<file path="config.mk">
export PLATFORM = ihp-sg13g2
export DESIGN_NAME = comparator_bist
export DESIGN_NICKNAME = d
export VERILOG_FILES = /design/src/rtl/comparator_bist.sv
export SDC_FILE = /design/constraint.sdc
export NUM_CORES = 1
export LEC_CHECK = 0
export BUFFER_PORTS_ARGS = -buffer_cell sg13g2_buf_2
export CAP_MARGIN = 10
export CORE_MARGIN = 30
export CORE_UTILIZATION = 40
export DETAILED_ROUTE_END_ITERATION = 6
export PLACE_DENSITY_LB_ADDON = 0.25
export SETUP_SLACK_MARGIN = 0.2
export SYNTH_ARGS = -nofsm -noshare
export SYNTH_HDL_FRONTEND = slang
export SYNTH_SLANG_ARGS = --single-unit
</file>
<file path="constraint.sdc">
create_clock -name clk -period 3.3 [get_ports clk]
set_input_delay 0.495 -clock clk [delete_from_list [all_inputs] [get_ports clk]]
set_output_delay 0.495 -clock clk [all_outputs]
set_load 0.05 [all_outputs]
</file>
<file path="src/rtl/comparator_bist.sv">
// Self-test driver for the 2-bit magnitude comparator: walks all 16 operand pairs and checks gt/lt/eq.
// Optional BIST_STOP_ON_FAIL_EN ends the run at the first mismatching vector.
module comparator_bist #(
    parameter int SETTLE_CYCLES = 1
) (
    input  logic       clk,
    input  logic       rst_n,
    input  logic       start,
    output logic       A1,
    output logic       A0,
    output logic       B1,
    output logic       B0,
    input  logic       A_gt_B,
    input  logic       A_lt_B,
    input  logic       A_eq_B,
    output logic       busy,
    output logic       done,
    output logic       pass,
    output logic [4:0] err_count,
    output logic [3:0] first_fail_vec
);

    localparam logic [1:0] IDLE   = 2'd0;
    localparam logic [1:0] SETTLE = 2'd1;
    localparam logic [1:0] CHECK  = 2'd2;
    localparam logic [1:0] DONE   = 2'd3;

    localparam logic [3:0] SETTLE_INIT = 4'(SETTLE_CYCLES);

    logic [1:0] state;
    logic [3:0] vec;
    logic [3:0] cnt;

    logic       exp_gt;
    logic       exp_lt;
    logic       exp_eq;
    logic       mismatch;
    logic       last_vec;
    logic [4:0] err_next;

    assign A1 = vec[3];
    assign A0 = vec[2];
    assign B1 = vec[1];
    assign B0 = vec[0];

    assign exp_gt = (vec[3:2] >  vec[1:0]);
    assign exp_lt = (vec[3:2] <  vec[1:0]);
    assign exp_eq = (vec[3:2] == vec[1:0]);

    // Any deviation counts, so multi-hot and all-zero results fail too.
    assign mismatch = ({A_gt_B, A_lt_B, A_eq_B} != {exp_gt, exp_lt, exp_eq});
    assign err_next = (mismatch && err_count != 5'd16) ? err_count + 5'd1 : err_count;

`ifdef BIST_STOP_ON_FAIL_EN
    assign last_vec = mismatch || (vec == 4'd15);
`else
    assign last_vec = (vec == 4'd15);
`endif

    always_ff @(posedge clk or negedge rst_n) begin
        if (!rst_n) begin
            state          <= IDLE;
            vec            <= 4'd0;
            cnt            <= 4'd0;
            busy           <= 1'b0;
            done           <= 1'b0;
            pass           <= 1'b0;
            err_count      <= 5'd0;
            first_fail_vec <= 4'd0;
        end else begin
            case (state)
                IDLE, DONE: begin
                    if (start) begin
                        state          <= SETTLE;
                        vec            <= 4'd0;
                        cnt            <= SETTLE_INIT;
                        busy           <= 1'b1;
                        done           <= 1'b0;
                        pass           <= 1'b0;
                        err_count      <= 5'd0;
                        first_fail_vec <= 4'd0;
                    end
                end
                SETTLE: begin
                    if (cnt <= 4'd1) begin
                        state <= CHECK;
                    end else begin
                        cnt <= cnt - 4'd1;
                    end
                end
                CHECK: begin
                    err_count <= err_next;
                    if (mismatch && err_count == 5'd0) begin
                        first_fail_vec <= vec;
                    end
                    if (last_vec) begin
                        state <= DONE;
                        busy  <= 1'b0;
                        done  <= 1'b1;
                        pass  <= (err_next == 5'd0);
                    end else begin
                        state <= SETTLE;
                        vec   <= vec + 4'd1;
                        cnt   <= SETTLE_INIT;
                    end
                end
                default: state <= IDLE;
            endcase
        end
    end

endmodule
</file>
---- After elaboration in Yosys (flattened, before gate mapping) ----
Cells that the tools add are included.
Widths: inputs -> output; s select.
word-level totals
  register bits after elaboration ......... 22
  logic and storage cells ................. 64
cells by class
  $add $sub $neg .......................... 3
  order comparisons ....................... 3
  equal/unequal tests ..................... 13
  mux-type cells .......................... 24
  reductions and logical operators ........ 13
operator list
  operator             number
  $mux 4               6
  $pmux 4 s2           2
  $ne 2x2->1 const B   6
  $pmux 4 s3           1
  $reduce_and 3->1     4
  $logic_not 5->1      2
  $mux 5               2
  $pmux 5 s2           1
  $mux 2               3
  $pmux 1 s2           3
  $pmux 2 s3           1
  $add 5x1->5 const B  1
  $mux 1               5
  $ne 5x5->1 const B   1
  $add 4x1->4 const B  1
  $eq 2x2->1 const B   2
  $eq 4x4->1 const B   1
  $le 4x1->1 const B   1
  $reduce_and 2->1     2
  $sub 4x1->4 const B  1
  $ne 3x3->1           1
  $eq 2x1->1 const B   1
  $eq 2x2->1           1
  $gt 2x2->1           1
  5 further kinds      6

---- Logic depth before layout (Yosys ltp) ----
  depth in word-level cells ............... 7
  depth in mapped cells ................... 9
  depth with buffers taken out ............ 7

---- Worst setup path before layout ----
Ideal clock, no wire load.
  kind .................................... flip-flop to flip-flop
  from .................................... register vec[0]
  to ...................................... register first_fail_vec[0]
  setup time .............................. 119 ps
  arrival ................................. 1372 ps
  data required time ...................... 3181 ps
  path slack .............................. 1809 ps
  stages on the path, launching flop included .. 9
  path through ............................ dfrbpq_1 > nor2b_2 > o21ai_1 > nand2_1 > xor2_1 > or2_1 > buf_8 > nand3_1 > mux2_1
on the way
  longest elaborated chain between the ends .. 5
RTL lines
  item                                RTL line  source
  from (decl)                         31        logic [3:0] vec;
  from (signal assigned)              103       vec <= vec + 4'd1;
  $lt 2x2->1 (tied with other cells)  47        assign exp_lt = (vec[3:2] < vec[1:0]);
  $ne 3x3->1                          51        assign mismatch = ({A_gt_B, A_lt_B, A_eq_B} != {exp_gt, exp_lt, exp_eq});
  $logic_and 1x1->1                   93        if (mismatch && err_count == 5'd0) begin
  $ne 2x2->1 (no source line)         n/a
  $reduce_and 3->1 (no source line)   n/a
  to (signal assigned)                94        first_fail_vec <= vec;
  to (decl)                           20        output logic [3:0] first_fail_vec
Parallel ways exist; a longest one is shown, timed or not. The select of a mux whose other input is x is not followed.
A chain may end at the register's enable or synchronous reset.

---- Worst setup path after layout ----
  from .................................... register vec[3]
  to ...................................... register first_fail_vec[2]
on the way
  longest elaborated chain between the ends .. 5
RTL lines
  item                                 RTL line
  $lt 2x2->1 (tied with other cells)   47
  $ne 3x3->1 *                         51
  $logic_and 1x1->1 *                  93
  $ne 2x2->1 (no source line) *        n/a
  $reduce_and 3->1 (no source line) *  n/a
Every way passes the cells marked *; elsewhere a longest branch is shown, timed or not.

==> results.cfg <==
[floorplanning]
tap_cells = 0
ios = 22
die_area_sq_um = 17900
core-area_sq_um = 5270
fp.dieH_microns = 134
start_util = 0.412
die_x_microns = 134
std_cell_rows = 19

[setup_path]
r2r_cells = 7
path_class = reg2reg
cp_top_family = simple AND/OR/NAND/NOR gates
timing.rr.end = first_fail_vec[2]
crit_end = first_fail_vec[2]
cpMaxStageDelayCell = dfrbpq_1
crit_chain = inv_1, o21ai_1, nand2_1, xor2_1, or2_1, nand3_1, mux2_1
timing.rr.start = vec[3]
worstSetupStartpointType = register
path_buf_inv = 1
crit_path_max_fanout = 8
reg2reg_slack_ps = 1760
worst-path-stages = 7
crit_start = vec[3]
end_kind = register
crit_required_ps = 3370
arrival_ps = 1610
worst_path_largest_cell_delay_ps = 280

[timing]
slew_viol_final = 0
max_freq_mhz = 650
fin_skew_ps = 3.16
final.min_clock_period_ps = 1540
relSlewSlack = 0.908
worst_slew_pin_slew_ps = 231
layout_setup_ws_ps = 1760
fin_tns_setup_ps = 0
finalCritPeriodShare = 0.466
rsz0062_at_grt = false
setup_violations = 0
hold_violations = 0
drv_fanout = 0

[logic_synthesis]
synth.top_cell.area_share = 0.496
ys_ff_latch = 22
yosys_warnings = 1
netlist_instances = 132
synth_area_sq_um = 2170
syn_avg_cell_area_sq_um = 16.5
ys_seq_area_frac = 0.496
yosysTopAreaCell = dfrbpq_1
synth.net_count = 138
synth_area_leaders = dfrbpq_1 50%, o21ai_1 5.0%, a21oi_1 4.2%, mux2_1 4.2%, a21o_1 3.5%
synth.distinct_cells = 26

[clocking]
post_cts_resize_count = 0
cts-root-buf = buf_4
max-clock-path-buffers = 2
cts_hold_buffers = 0
tritoncts = done
htreeDepth = 2
cts.sinks = 22
clkTransAtPathRegs_ps = 40
clk_latency_ps = 190
cts_setup_buffers = 0
cts_buffers = 5

[pwr]
p_comb_frac = 0.351
switching_share = 0.320
p_int_mw = 0.624
max-vdd-ir-drop_mv = 2.65
p_seq_frac = 0.521
powerDensity_nw_per_um2 = 374
power_switching_mw = 0.293
p_leak_nw = 183
power_mw = 0.917
p_clk_frac = 0.128

[grt]
grt_start_max_net_pins = 9
grt_pass1_wl_microns = 6500
first_global_vias = 1039
overflow = 0
antenna_found_initial = 0
grt.total_usage = 0.0328

[placed_design]
place_ws_ps = 1700
numPortBuffers = 21
hpwl_microns = 3230
gp_congestion = 0.482

[layout]
layout_commonest_cell = dfrbpq_1
drive_above_1_share = 0.178
synthToLayoutAreaGrowth_pct = 12.7
num_antenna_cells = 0
layout_common_cells = 22 x dfrbpq_1, 21 x buf_2, 12 x o21ai_1, 11 x inv_1
final_net_count = 169
nFillCells = 338

[drt]
wl_per_cell_microns = 25.3
ant_nets = 0
drcViolationCount = 0
drt_iter0_drc = 31
vias = 1004
finalWirelength_microns = 4120
via_per_inst = 6.16
drt_first_pass_iters = 4

[min_path]
hold_path_depth = 2
min_path_type = reg2reg

[run]
maxCapViolCount = 0

[run_status]
outcome = completed
sequential cells by signal, indices dropped and copies added (netlist names):
register,flops
pass,1
vec,4
cnt,4
first_fail_vec,4
busy,1
err_count,5
done,1
state,2
cells by family after synthesis:
group / after synthesis / synth area share
multiplexers: 5 / 0.0417
AND/OR/NAND/NOR: 55 / 0.237
flip-flops: 22 / 0.496
XOR/XNOR: 3 / 0.0200
buffers and inverters: 13 / 0.0451
AO/OA/AOI/OAI: 34 / 0.160
metrics by stage:
step                 util  area (sq um)  hold WS, ps  std cells
floorplan               -          2170          286        132
global placement    0.449          2370          278        156
detailed placement  0.449          2370          281        156
CTS                 0.464          2450          293        163
global route        0.464          2450          307        163
finish              0.464          2450          289        163
synthesized netlist by cell type (all sizes together):
| master | instances |
|---|---|
| or4 | 2 |
| nand2b | 4 |
| a21oi | 11 |
| o21ai | 12 |
| nand2 | 10 |
| dfrbpq | 22 |
| nand4 | 3 |
| nand3b | 2 |
| xor2 | 3 |
| or2 | 2 |
| and2 | 7 |
| a22oi | 4 |
| nand3 | 6 |
| mux2 | 5 |
| nor2 | 8 |
| nor2b | 5 |
| nor4 | 2 |
| buf | 4 |
| inv | 9 |
| a21o | 6 |
| and3 | 4 |
| a221oi | 1 |
power by group through the flow:
stage               Clock, mW  Sequential [mW]  Combinational (mW)
finish                  0.117            0.478               0.322
detailed placement          0            0.484               0.324
floorplan                   0            0.526               0.209
global placement            0            0.481               0.318
CTS                     0.122            0.479               0.325
global route            0.129            0.484               0.356
layout make-up:
cell class	instances	area, sq um	area share
flip-flops and latches	22	1080	0.440
clock buffers	5	72.6	0.0296
repair buffers	28	241	0.0985
clock inverters	2	10.9	0.00444
inverters	9	49.0	0.0200
multi-input cells	97	998	0.407
routing by layer:
metal	GRT usage	vias up	routed length [microns]
Metal2	0.0817	445	2170
Metal3	0.0526	18	1860
Metal4	0	0	86
Metal1	-	541	-
Metal5	0	-	0
worst min path at each step:
stage                 from  endpoint
finish                busy      busy
global route          busy      busy
CTS                   busy      busy
detailed placement    busy      busy
global placement      busy      busy
floorplan           cnt[2]    cnt[2]
tightest hold or removal path, cell delays in order (launching register included):
cell and delay (ps):
dfrbpq_1 180, inv_1 30, a21oi_1 50
Note: power is estimated with default switching activity, not from simulation.
